==> config.mk <==
export PLATFORM = ihp-sg13g2
export DESIGN_NAME = freq_meter_multi
export DESIGN_NICKNAME = d
export VERILOG_FILES = /design/src/rtl/freq_meter_multi.sv
export SDC_FILE = /design/constraint.sdc
export NUM_CORES = 1
export LEC_CHECK = 0
export BUFFER_PORTS_ARGS = -buffer_cell sg13g2_buf_2
export CORE_ASPECT_RATIO = 1.75
export CORE_MARGIN = 24
export CORE_UTILIZATION = 46
export DETAILED_ROUTE_END_ITERATION = 16
export PLACE_DENSITY = 0.75
export SYNTH_ARGS = -nofsm -noshare
export SYNTH_HDL_FRONTEND = slang
export SYNTH_SLANG_ARGS = --single-unit
==> constraint.sdc <==
create_clock -name clk_standard -period 10.9 [get_ports clk_standard]
set_input_delay 0.545 -clock clk_standard [delete_from_list [all_inputs] [get_ports clk_standard]]
set_output_delay 0.545 -clock clk_standard [all_outputs]
set_load 0.02 [all_outputs]
==> src/rtl/freq_meter_multi.sv <==
// freq_meter_multi: counts rising edges of NUM_CH asynchronous inputs over a
// common, runtime-programmable gate window timed in clk_standard cycles.
// Per-channel counters saturate with a sticky overflow flag; windows run
// continuously or single-shot, and dropping enable aborts cleanly to IDLE.
module freq_meter_multi #(
   parameter int NUM_CH      = 4,
   parameter int CNT_W       = 32,
   parameter int GATE_W      = 32,
   parameter int SYNC_STAGES = 3,
   parameter int GAP_CYCLES  = 256
) (
   input  logic                    clk_standard,
   input  logic                    rst,
   input  logic                    enable,
   input  logic                    mode_cont,
   input  logic                    start,
   input  logic [GATE_W-1:0]       gate_len,
   input  logic [NUM_CH-1:0]       sig_in,
   output logic                    busy,
   output logic                    valid_freq_out,
   output logic [NUM_CH*CNT_W-1:0] freq_out,
   output logic [NUM_CH-1:0]       overflow
);

   localparam int GAP_W = $clog2(GAP_CYCLES + 1);

   typedef enum logic [2:0] {
      S_IDLE,
      S_ARM,
      S_COUNT,
      S_LATCH,
      S_GAP
   } state_t;

   state_t                          state_q, state_d;
   logic [SYNC_STAGES-1:0][NUM_CH-1:0] sync_q, sync_d;
   logic [NUM_CH-1:0]               hist_q, hist_d;
   logic [NUM_CH-1:0]               edge_det;
   logic [GATE_W-1:0]               gate_q, gate_d;
   logic [GATE_W-1:0]               gate_cnt_q, gate_cnt_d;
   logic [GAP_W-1:0]                gap_cnt_q, gap_cnt_d;
   logic [NUM_CH-1:0][CNT_W-1:0]    cnt_q, cnt_d;
   logic [NUM_CH-1:0]               ovf_q, ovf_d;
   logic [NUM_CH-1:0][CNT_W-1:0]    freq_q, freq_d;
   logic [NUM_CH-1:0]               overflow_q, overflow_d;
   logic                            valid_q, valid_d;

   // Synchroniser shift chain and edge-history flop; runs in every state so
   // the history is already settled when a window opens.
   always_comb begin
      sync_d = {sync_q[SYNC_STAGES-2:0], sig_in};
      hist_d = sync_q[SYNC_STAGES-1];
   end

   assign edge_det = sync_q[SYNC_STAGES-1] & ~hist_q;

   // Window sequencing, per-channel counting and result publication.
   always_comb begin
      // NOTE: every variable gets its hold value first, so no path through the
      // case below can leave one unassigned and infer a latch.
      state_d    = state_q;
      gate_d     = gate_q;
      gate_cnt_d = gate_cnt_q;
      gap_cnt_d  = gap_cnt_q;
      cnt_d      = cnt_q;
      ovf_d      = ovf_q;
      freq_d     = freq_q;
      overflow_d = overflow_q;
      valid_d    = 1'b0;

      unique case (state_q)
         S_IDLE: begin
            if (enable && (mode_cont || start)) state_d = S_ARM;
         end
         S_ARM: begin
            // A zero length would never match the terminal count; run one cycle.
            gate_d     = (gate_len == '0) ? GATE_W'(1) : gate_len;
            gate_cnt_d = '0;
            cnt_d      = '0;
            ovf_d      = '0;
            state_d    = S_COUNT;
         end
         S_COUNT: begin
            for (int i = 0; i < NUM_CH; i++) begin
               if (edge_det[i]) begin
                  if (&cnt_q[i]) ovf_d[i] = 1'b1;
                  else           cnt_d[i] = cnt_q[i] + CNT_W'(1);
               end
            end
            gate_cnt_d = gate_cnt_q + GATE_W'(1);
            if (gate_cnt_q == gate_q - GATE_W'(1)) state_d = S_LATCH;
         end
         S_LATCH: begin
            freq_d     = cnt_q;
            overflow_d = ovf_q;
            valid_d    = 1'b1;
            gap_cnt_d  = '0;
            state_d    = S_GAP;
         end
         S_GAP: begin
            gap_cnt_d = gap_cnt_q + GAP_W'(1);
            if (gap_cnt_q == GAP_W'(GAP_CYCLES - 1)) begin
               state_d = mode_cont ? S_ARM : S_IDLE;
            end
         end
         default: state_d = S_IDLE;
      endcase

      // Abort overrides the next state only; a LATCH in flight still publishes.
      if (!enable && (state_q != S_IDLE)) state_d = S_IDLE;
   end

   // State register; every flop clears asynchronously on rst.
   always_ff @(posedge clk_standard or posedge rst) begin
      if (rst) begin
         state_q    <= S_IDLE;
         sync_q     <= '0;
         hist_q     <= '0;
         gate_q     <= '0;
         gate_cnt_q <= '0;
         gap_cnt_q  <= '0;
         cnt_q      <= '0;
         ovf_q      <= '0;
         freq_q     <= '0;
         overflow_q <= '0;
         valid_q    <= 1'b0;
      end else begin
         // NOTE: non-blocking updates so every flop samples pre-edge values,
         // which keeps the synchroniser a true shift chain.
         state_q    <= state_d;
         sync_q     <= sync_d;
         hist_q     <= hist_d;
         gate_q     <= gate_d;
         gate_cnt_q <= gate_cnt_d;
         gap_cnt_q  <= gap_cnt_d;
         cnt_q      <= cnt_d;
         ovf_q      <= ovf_d;
         freq_q     <= freq_d;
         overflow_q <= overflow_d;
         valid_q    <= valid_d;
      end
   end

   assign busy           = (state_q != S_IDLE);
   assign valid_freq_out = valid_q;
   assign freq_out       = freq_q;
   assign overflow       = overflow_q;

endmodule

# Word-level counts from Yosys, hierarchy flattened
# Index checks and enable logic that the tools add are counted.
dict set report totals {
  memories 0
  out_inout_bits 134
  latchBits 0
  inputBits 41
  mem_bits_ro 0
  regBits 357
  mem_bits_rw 0
  elab_cells 102
}
dict set report classes {
  order_cmp 0
  shifts 0
  mux 28
  n_addsub 7
  bitwise 2
  n_div 0
  eq_ne 21
  reduce_logical 22
  mul 0
}
# operator count
set ops {}
lappend ops {{$mux 32} 9}
lappend ops {{$pmux 128 s2} 1}
lappend ops {{$add 32x1->32 const B} 5}
lappend ops {{$reduce_and 32->1} 4}
lappend ops {{$pmux 32 s2} 1}
lappend ops {{$eq 32x32->1} 1}
lappend ops {{$logic_not 32->1} 1}
lappend ops {{$sub 32x1->32 const B} 1}
lappend ops {{$reduce_and 3->1} 9}
lappend ops {{$ne 2x2->1 const B} 12}
lappend ops {{$pmux 9 s2} 1}
lappend ops {{$pmux 3 s5} 1}
lappend ops {{$mux 3} 4}
lappend ops {{$mux 1} 10}
lappend ops {{$add 9x1->9 const B} 1}
lappend ops {{$eq 9x8->1 const B} 1}
lappend ops {{$ne 3x3->1 const B} 3}
lappend ops {{$pmux 4 s2} 1}
lappend ops {{$eq 3x2->1 const B} 2}
lappend ops {{$and 4x4->4} 1}
lappend ops {{$not 4->4} 1}
lappend ops {{$reduce_bool 2->1} 2}
lappend ops {{$eq 3x1->1 const B} 1}
lappend ops {{$eq 3x3->1 const B} 1}
lappend ops {{other kinds (5)} 6}

# Depth between registers and ports, before layout
# Gate-level depths: netlist of the first run.
dict set report logic_depth {
  depth_word 5
  mapped_depth 13
  mapped_depth_nobuf 8
}

# Worst setup path after synthesis of the first run
# OpenSTA, ideal clock, no wires.
dict set report synth_timing {
  path_type {register to register}
  start {register cnt_q[65] in the netlist's numbering}
  end {register cnt_q[85] in the netlist's numbering}
  path_slack_ns 9.244
  path_buffers 4
  arrival_ns 1.540
  setup_time_ns 0.117
  path_stages_with_launch 12
  cell_sequence {dfrbpq_1 buf_2 and4_1 buf_2 nand4_1 nor4_2 nand3_1 a21oi_1 buf_4 buf_4 nand2b_1 a21o_1}
}
dict set report synth_via {
  elab_chain_cells 4
  elab_cells_between_ends 7
}
# item line
set synth_rtl {}
lappend synth_rtl {{start: declaration} 42} ;# logic [NUM_CH-1:0][CNT_W-1:0] cnt_q, cnt_d;
lappend synth_rtl {{start signal: assignment} 136} ;# cnt_q <= cnt_d;
lappend synth_rtl {{$add 32x1->32} 87} ;# else cnt_d[i] = cnt_q[i] + CNT_W'(1);
lappend synth_rtl {{$mux 32} 86} ;# if (&cnt_q[i]) ovf_d[i] = 1'b1;
lappend synth_rtl {{$mux 32} 85} ;# if (edge_det[i]) begin
lappend synth_rtl {{$pmux 128 s2} 71} ;# unique case (state_q)
# Parallel ways exist; a longest one is shown, timed or not. The select of a mux whose other input is x is not followed.
# A chain may end at the register's enable or synchronous reset.

# Worst setup path in the final report of the first run
dict set report layout_timing {
  start {register cnt_q[65] in the netlist's numbering}
  end {register cnt_q[65] in the netlist's numbering}
}
# Same word-level chain as after synthesis.

==> reports/results.ini, run 1 <==
[run_status]
outcome = finished clean

[critical_path]
cpMostUsedCell = buf_1
r2r_slack_ns = 8.30
crit_type = reg2reg
r2r_start = cnt_q[65]$_DFFE_PP0P_
r2r_end = cnt_q[65]$_DFFE_PP0P_
required_ns = 11.04
path_cells = and4_1 > nand4_1 > nor4_2 > nand3_1 > a21oi_1 > buf_1 > buf_1 > buf_1 > o21ai_1 > o21ai_1
cp_max_fo = 8
max_stage_delay_ns = 0.40
crit_slowest_cell = nand4_1
cp-start-kind = flip-flop
cpLargestDelayFamily = simple AND/OR/NAND/NOR gates
cp_data_arrival_time_ns = 2.73
worstSetupEndpointType = flip-flop
crit_buf_inv = 3
reg2reg_depth = 10

[yosys]
synth_area_um2 = 31500
syn_avg_cell_area_um2 = 18.2
synth_seq_cells = 357
syn_nets = 1770
synthCells = 1729
synthesis.yosys.warnings = 1
yosysTopAreaCell = dfrbpq_1
synth.distinct_cells = 37
yosys.area.top_type_share_pct = 55.5
seq_area_frac_synth_pct = 55.5
synth.area.top_cells = dfrbpq_1, mux2_1, o21ai_1

[min_path]
whs_path_depth = 0
hold_end = sync_d[9]$_DFF_PP0_
worstHoldStart = sync_d[5]$_DFF_PP0_
hp-class = reg2reg

[timing]
finalMaxSlewViolations = 0
rsz0062_at_grt = false
period_share_pct = 23.8
worstMarginPinSlew_ns = 0.496
drv_fanout = 0
hold_slack_ns = 0.188
tns_ns = 0
max_freq_ghz = 0.385
finalSetupViolations = 0
fin_ws_ns = 8.30
hold_viol_final = 0
finClkSkew_ns = 0.00792
slew_headroom_pct = 80.2
layout_min_cycle_time_ns = 2.60

[placement]
port_buffers = 174
place_congestion = 0.533
dp_hpwl_mm = 45.8
dp_slack_ns = 8.39

[grt]
grtUsageTotal_pct = 7.87
grt_overflow = 0
grt_max_degree = 9
grt_pass1_vias = 12875
grt_pass1_wl_mm = 90.7
antenna_found_initial = 0

[cts]
post-cts-setup-buffers = 0
clkTransAtPathRegs_ns = 0.02
clk_path_buf_depth = 3
cts.htree.levels = 3
cts_sinks = 357
ctsResizeCount = 0
clk_latency_ns = 0.28
cts_buffers = 54
cts.hold.buffers_added = 0
cts_tree = done
clock-root-buffer = buf_16

[drt]
dr.pass1.iters = 6
wirelength_mm = 58.9
vias = 13148
via_per_inst = 6.75
drt_iter0_drc = 851
avgRoutedWirePerCell_um = 30.2
route.detailed.drc = 0
antenna_left = 0

[floorplan]
pin_count = 175
placementRows = 90
die_width_um = 246
start_util_pct = 46.9
die_y_um = 394
taps = 0
die_area_um2 = 96900
fp.coreArea_um2 = 67300

[power_and_ir_drop]
powerDensity_nw_per_um2 = 99.8
leakage_uw = 2.22
ir_drop_v = 0.00182

[finish]
fin_nets = 1986
fillCellCount = 3585
fin_util_pct = 52.6
syn2layout_area_growth_pct = 12.3
drive_gt1_share_pct = 12.9

[job]
drv_cap = 0

[cells in the final DEF, fill, tap and decap left out, types with 16 or more instances in the layout]
master,count
and4_1,18
nand3b_1,22
inv_1,65
a21o_1,23
xor2_1,26
buf_2,174
buf_1,137
nand4_1,48
nand2_1,175
mux2_1,151
o21ai_1,231
xnor2_1,36
nand2b_1,26
nand3_1,93
or2_1,16
dfrbpq_1,357
nor3_1,36
a21oi_1,50
and2_1,31
buf_16,57
nor2_1,89
nor4_1,26
[cell usage after synthesis]
master,count
inv_4,1
nor2_2,5
buf_8,7
or2_1,16
xor2_1,26
buf_4,8
xnor2_1,36
nor4_2,9
dfrbpq_1,357
nand2_1,175
mux2_1,151
o21ai_1,231
and4_1,18
or2_2,1
and2_1,31
nand2b_2,1
nor3_2,1
nand4_1,48
nand3_1,93
inv_1,65
a21oi_1,50
a22oi_1,1
a21oi_2,1
nand3b_1,22
or4_1,4
nor2_1,89
nor3_1,36
nand2b_1,26
nand2_2,1
buf_1,114
a21o_1,23
or3_1,5
and3_1,9
nor2b_1,13
buf_2,22
a221oi_1,7
nor4_1,26
[power breakdown]
group / switching, µW / internal, µW
Clock: 378 / 766
Sequential: 77.2 / 1890
Combinational: 242 / 173
Total: 697 / 2830
[cell families after synthesis]
family,count (synthesis),synth area share (%)
simple gates,629,18.2
flops,357,55.5
compound gates,313,9.42
buf+inv,217,5.31
mux,151,8.69
xor+xnor,62,2.86
[worst max path at each step]
| stage | endpoint | start | slack (ns) | cells past startpoint |
|---|---|---|---|---|
| finish | cnt_q[65]$_DFFE_PP0P_ | cnt_q[65]$_DFFE_PP0P_ | 8.30 | 10 |
| global route | cnt_q[65]$_DFFE_PP0P_ | cnt_q[64]$_DFFE_PP0P_ | 8.13 | 10 |
| CTS | cnt_q[65]$_DFFE_PP0P_ | cnt_q[65]$_DFFE_PP0P_ | 8.37 | 10 |
| detailed placement | cnt_q[65]$_DFFE_PP0P_ | cnt_q[64]$_DFFE_PP0P_ | 8.39 | 10 |
| global placement | cnt_q[6]$_DFFE_PP0P_ | rst | 8.54 | 9 |
| floorplan | cnt_q[0]$_DFFE_PP0P_ | rst | 4.14 | 1 |
[metal layers]
layer	vias to the layer above	track usage [%]	wire length [µm]	part of all wire (%)
Metal5	-	0	12	0.020
Metal4	2	0.0712	1880	3.2
Metal3	376	11.3	24300	41
Metal2	6062	21.2	32700	55
Metal1	6708	-	-	-
[registers in the layout, indices dropped and copies added (netlist names)]
name / cells
freq_out: 128
cnt_q: 128
hist_d: 4
valid_freq_out: 1
gate_q: 32
overflow: 4
state_q: 3
ovf_q: 4
gate_cnt_q: 32
gap_cnt_q: 9
hist_q: 4
sync_d: 8
[area by class of cell]
class	count	area (µm²)	area share, %
flip-flops and latches	357	17500	49.4
repair buffers	311	2570	7.27
inverters	66	365	1.03
clock buffers	58	2610	7.37
multi-input cells	1155	12400	34.9
diodes	1	5.44	0.0154
[per-stage QoR]
stage               std cells  power, µW  instance area, µm²
global placement         1889       2380               32800
global route             1947       3640               35400
finish                   1948       3530               35400
floorplan                1729       2320               31500
detailed placement       1889       2400               32800
CTS                      1947       3540               35400
Power figures use the tool's default switching activity.
==> inputs of run 2 (changes only) <==
- PLACE_DENSITY: 0.75 -> 0.78
- clock period: 10.9 -> 2.25 ns (I/O delays scaled with it)
==> run 2 against run 1 <==
  * Core utilization grew 1.2 points
  * Combinational power grew to 5.1 times the previous value
  * Clock power rose to 4.8 times the previous value
  * Non-clock buffer count grew 58
  * First-iteration DRC count fell by 8.6%
  * Sequential cell count is the same
  * Register-to-register slack got worse by 8.1 ns
==> reports/results.ini, run 2 (synthesis results as in run 1) <==
[timing]
hold_viol_final = 0
worstMarginPinSlew_ns = 0.418
slew_headroom_pct = 83.3
tns_ns = 0
rsz0062_at_grt = false
hold_slack_ns = 0.0560
max_freq_ghz = 0.488
layout_min_cycle_time_ns = 2.05
finClkSkew_ns = 0.00786
period_share_pct = 91.1
drv_fanout = 0
finalSetupViolations = 0
finalMaxSlewViolations = 0

[drt]
antenna_left = 0
dr.pass1.iters = 5
route.detailed.drc = 0
vias = 13400
avgRoutedWirePerCell_um = 30.1
via_per_inst = 6.68
wirelength_mm = 60.4
drt_iter0_drc = 778

[critical_path]
crit_buf_inv = 2
cp_data_arrival_time_ns = 2.19
worstSetupEndpointType = flip-flop
r2r_end = cnt_q[68]$_DFFE_PP0P_
crit_type = reg2reg
crit_slowest_cell = dfrbpq_1
cp-start-kind = flip-flop
reg2reg_depth = 9
required_ns = 2.40
path_cells = and4_1 > nand4_1 > nor4_2 > nand3_1 > a21oi_1 > buf_1 > buf_1 > o21ai_1 > o21ai_1
cp_max_fo = 8
max_stage_delay_ns = 0.26
r2r_slack_ns = 0.20
cpLargestDelayFamily = simple AND/OR/NAND/NOR gates
r2r_start = cnt_q[64]$_DFFE_PP0P_

[cts]
clkTransAtPathRegs_ns = 0.02
cts_tree = done
clk_latency_ns = 0.28
cts_sinks = 357
cts_buffers = 54
cts.htree.levels = 3
clk_path_buf_depth = 3
clock-root-buffer = buf_16

[floorplan]
pin_count = 175
die_area_um2 = 96900
fp.coreArea_um2 = 67300
die_y_um = 394
taps = 0
start_util_pct = 46.9
placementRows = 90
die_width_um = 246

[grt]
grtUsageTotal_pct = 8.06
grt_overflow = 0
grt_max_degree = 9
antenna_found_initial = 0
grt_pass1_vias = 13031
grt_pass1_wl_mm = 92.9

[finish]
final_common_cell = dfrbpq_1
design_area_um2 = 36200
drive_gt1_share_pct = 13.2
fillCellCount = 3504
diodes = 0
syn2layout_area_growth_pct = 14.8
layout.cells.non_filler = 2005
fin_nets = 2044
layout_common_cells = dfrbpq_1, o21ai_1, buf_2

[job]
drv_cap = 0

[placement]
dp_hpwl_mm = 46.5
dpl_cell_area_um2 = 33100
numPlacedInstances = 1917
port_buffers = 174
place_congestion = 0.533

[power_and_ir_drop]
leakage_uw = 2.19
clock_power_share_pct = 32.3
p_total_uw = 17200
p_comb_share_pct = 12.4
internal_power_uw = 13800
ir_drop_v = 0.00887
powerDensity_nw_per_um2 = 476
pwr-share-seq_pct = 55.3
p_switching_uw = 3430
switching_share_pct = 19.9

[min_path]
hp-class = in2reg
hold_end = gate_q[3]$_DFFE_PP0P_
worstHoldStart = gate_len[3]
whs_path_depth = 2

[run_status]
outcome = finished clean

run 2: repair_timing:
item | CTS | global route
endpoints found under the setup margin | 0 | 3
endpoints found under the hold margin | 25 | 5
setup buffers | 0 | 1
gates resized for setup | 0 | 0
hold buffers | 24 | 5
run 2: power groups by stage:
stage / clock network, µW / registers (µW) / logic [µW]
6_report: 5560 / 9540 / 2130
4_1_cts: 5620 / 9530 / 2130
5_1_grt: 5830 / 9590 / 2350
3_5_place_dp: 0 / 9600 / 2090
3_3_place_gp: 0 / 9580 / 2020
2_1_floorplan: 0 / 9440 / 1680
run 2: worst max-delay path by stage:
stage                                startpoint               endpoint  cells past startpoint
after floorplan                             rst   cnt_q[0]$_DFFE_PP0P_                      1
after global placement    cnt_q[32]$_DFFE_PP0P_  cnt_q[46]$_DFFE_PP0P_                     10
after detailed placement  cnt_q[32]$_DFFE_PP0P_  cnt_q[33]$_DFFE_PP0P_                     10
after CTS                 cnt_q[32]$_DFFE_PP0P_  cnt_q[33]$_DFFE_PP0P_                     10
after global routing      cnt_q[64]$_DFFE_PP0P_  cnt_q[68]$_DFFE_PP0P_                      9
final                     cnt_q[64]$_DFFE_PP0P_  cnt_q[68]$_DFFE_PP0P_                      9
run 2: per-layer routing:
metal / global-route usage [%] / vias up / routed length, µm
Metal1: - / 6828 / -
Metal2: 21.7 / 6106 / 33000
Metal3: 11.2 / 464 / 24300
Metal4: 0.521 / 2 / 3110
Metal5: 0 / - / 1
run 2: metrics by stage:
step           worst slack, ns  utilization [%]
2_1_floorplan            0.382                -
3_3_place_gp             0.286             49.2
3_5_place_dp             0.192             49.2
4_1_cts                  0.127             53.6
5_1_grt                 0.0278             53.8
6_report                 0.200             53.8
run 2: final cells by class:
cell class / count / area [µm²] / area share (%)
Clock buffer: 58 / 2610 / 7.21
Sequential cell: 357 / 17500 / 48.3
Timing Repair Buffer: 369 / 3350 / 9.25
Multi-Input combinational cell: 1155 / 12400 / 34.2
Inverter: 66 / 370 / 1.02
run 2: worst register-to-register path, stage delays in order (launching register included):
cell      delay [ns]
dfrbpq_1        0.26
and4_1          0.25
nand4_1         0.26
nor4_2          0.26
nand3_1         0.17
a21oi_1         0.13
buf_1           0.19
buf_1           0.23
o21ai_1         0.13
o21ai_1         0.05
==> inputs of run 3 (changes only) <==
- ABC_AREA: unset -> 1
==> run 3 against run 2 <==
  * The run now ends with setup timing unresolved
  * Sequential cell count stayed put
  * Non-clock buffer count is 308 higher
  * Sequential share of layout area is 3.3 points lower
  * Power is 13% higher
  * Die area is 3.3% lower
  * Combinational power is 110% higher
  * Critical path type unchanged
  * Critical endpoint is now cnt_q[20]$_DFFE_PP0P_
  * Largest power group unchanged
==> reports/results.ini, run 3 <==
[finish]
diodes = 0
drive_gt1_share_pct = 17.9
layout_common_cells = buf_1, dfrbpq_1, o21ai_1
final_common_cell = buf_1
syn2layout_area_growth_pct = 28.2
fillCellCount = 3217
fin_util_pct = 59.6
fin_nets = 2537

[timing]
period_share_pct = 131
worstMarginPinSlew_ns = 0.453
drv_fanout = 0
hold_slack_ns = 0.0404
finClkSkew_ns = 0.00761
hold_viol_final = 0
slew_headroom_pct = 81.9
max_freq_ghz = 0.340
fin_ws_ns = -0.694
finalSetupViolations = 133
finalMaxSlewViolations = 0
rsz0062_at_grt = true
layout_min_cycle_time_ns = 2.94

[run_status]
outcome = complete, but fails checks
violations = setup timing

[cts]
cts_buffers = 54
clkTransAtPathRegs_ns = 0.03
clock-root-buffer = buf_16
clk_latency_ns = 0.28
cts_sinks = 357
cts.htree.levels = 3
cts_tree = done
clk_path_buf_depth = 3

[power_and_ir_drop]
ir_drop_v = 0.0118
leakage_uw = 1.95
powerDensity_nw_per_um2 = 501

[min_path]
hp-class = in2reg

[drt]
avgRoutedWirePerCell_um = 24.9
via_per_inst = 5.95
wirelength_mm = 62.3
vias = 14865
dr.pass1.iters = 5
antenna_left = 0
route.detailed.drc = 0
drt_iter0_drc = 830

[yosys]
synthesis.yosys.warnings = 1
synthFlopType = dfrbpq_1
syn_nets = 1885
yosysTopAreaCell = dfrbpq_1
seq_area_frac_synth_pct = 57.7
synthCells = 1844
syn_avg_cell_area_um2 = 16.4
yosys.area.top_type_share_pct = 57.7
synth_seq_cells = 357
synth_area_um2 = 30300
yosysMostFrequentCell = dfrbpq_1
synth.area.top_cells = dfrbpq_1, o21ai_1, nand2_1
ys_top_cells_by_count = dfrbpq_1, nand2_1, o21ai_1
synth.distinct_cells = 32

[critical_path]
cp_data_arrival_time_ns = 3.09
cp-start-kind = flip-flop
cp_max_fo = 2
crit_start = cnt_q[0]$_DFFE_PP0P_
r2r_end = cnt_q[20]$_DFFE_PP0P_
r2r_start = cnt_q[0]$_DFFE_PP0P_
crit_type = reg2reg
crit_slowest_cell = dfrbpq_1
required_ns = 2.40
r2r_slack_ns = -0.69
max_stage_delay_ns = 0.18
cpMostUsedCell = buf_1
reg2reg_depth = 35
worstSetupEndpointType = flip-flop
crit_end = cnt_q[20]$_DFFE_PP0P_

[grt]
antenna_found_initial = 0
grt_overflow = 0
grtUsageTotal_pct = 8.32
grt_pass1_vias = 14138
grt_max_degree = 9
grt_pass1_wl_mm = 94.0

[floorplan]
start_util_pct = 46.4
die_y_um = 388
die_area_um2 = 93800
fp.coreArea_um2 = 65200
taps = 0
die_width_um = 242
pin_count = 175
placementRows = 89

[placement]
dp_hpwl_mm = 45.6
port_buffers = 174
dp_slack_ns = -0.465
place_congestion = 0.546

[job]
drv_cap = 0

==> run 3: changes by cell type after synthesis, sizes merged, moves of 26 or more <==
cell,before,now
a21oi,51,126
and2,31,4
buf,151,81
inv,66,228
mux2,151,8
nand2,176,339
nor2,94,121
nor4,35,9
o21ai,231,290
==> run 3: timing repair <==
action / 4_1_cts / 5_1_grt
setup endpoints to repair: 133 / 137
resized for setup: 14 / 111
endpoints found under the hold margin: 22 / 0
pin swaps: 7 / 40
setup buffers: 24 / 85
hold buffers: 22 / 0
==> run 3: cell type report <==
type	instances	area [µm²]	share of cell area (%)
flip-flops and latches	357	17500	45.0
repair buffers	677	6480	16.7
multi-input cells	1178	11000	28.3
inverters	228	1290	3.32
clock buffers	58	2610	6.72
==> run 3: routing by layer <==
metal	wire length, µm	global-route usage (%)	vias up	part of all wire [%]
Metal2	35100	22.3	6752	56
Metal3	24700	12.0	419	40
Metal4	2420	0.0463	6	3.9
Metal1	-	-	7688	-
Metal5	32	0	-	0.051
==> run 3: critical path, delay by kind of cell, from the launching register on <==
kind                   cells  cell delay (ns)
buffers and inverters     16             1.14
AO/OA/AOI/OAI              2             0.13
AND/OR/NAND/NOR           17             1.40
flip-flops                 1             0.18
==> run 3: how the worst min path moves through the flow <==
stage | start | end | slack [ns] | cells past startpoint
6_report | gate_len[26] | gate_q[26]$_DFFE_PP0P_ | 0.04 | 3
5_1_grt | gate_len[11] | gate_q[11]$_DFFE_PP0P_ | 0.009 | 2
4_1_cts | gate_len[27] | gate_q[27]$_DFFE_PP0P_ | 0.001 | 3
3_5_place_dp | sync_d[6]$_DFF_PP0_ | sync_d[10]$_DFF_PP0_ | 0.19 | 0
3_3_place_gp | sync_d[6]$_DFF_PP0_ | sync_d[10]$_DFF_PP0_ | 0.18 | 0
2_1_floorplan | sig_in[0] | sync_d[4]$_DFF_PP0_ | 0.14 | 0
==> run 3: cells by family (layout without fill, tap and decap cells) <==
logic type                count (synthesis)  after routing  synth area share [%]
xor gates and xnor gates                 39             39                  1.87
buffers and inverters                   309            963                  6.72
and+or+nand+nor                         702            702                  20.3
muxes                                     8              8                 0.479
DFF                                     357            357                  57.7
AOI/OAI and AO/OA                       429            429                  12.9
==> run 3: stage by stage <==
stage / instance area (µm²) / std cells / power, µW / TNS, ns
6_report: 38900 / 2498 / 19500 / -63.73
3_3_place_gp: 34200 / 2322 / 12500 / -33.02
2_1_floorplan: 30600 / 1844 / 11800 / -50.85
4_1_cts: 37400 / 2427 / 18400 / -46.65
3_5_place_dp: 34200 / 2323 / 12700 / -47.45
5_1_grt: 38900 / 2498 / 20100 / -94.18
==> run 3: where the power goes <==
group	internal (µW)	switching (µW)
logic	2150	2340
clock network	3710	1870
registers	9210	166
total	15100	4380
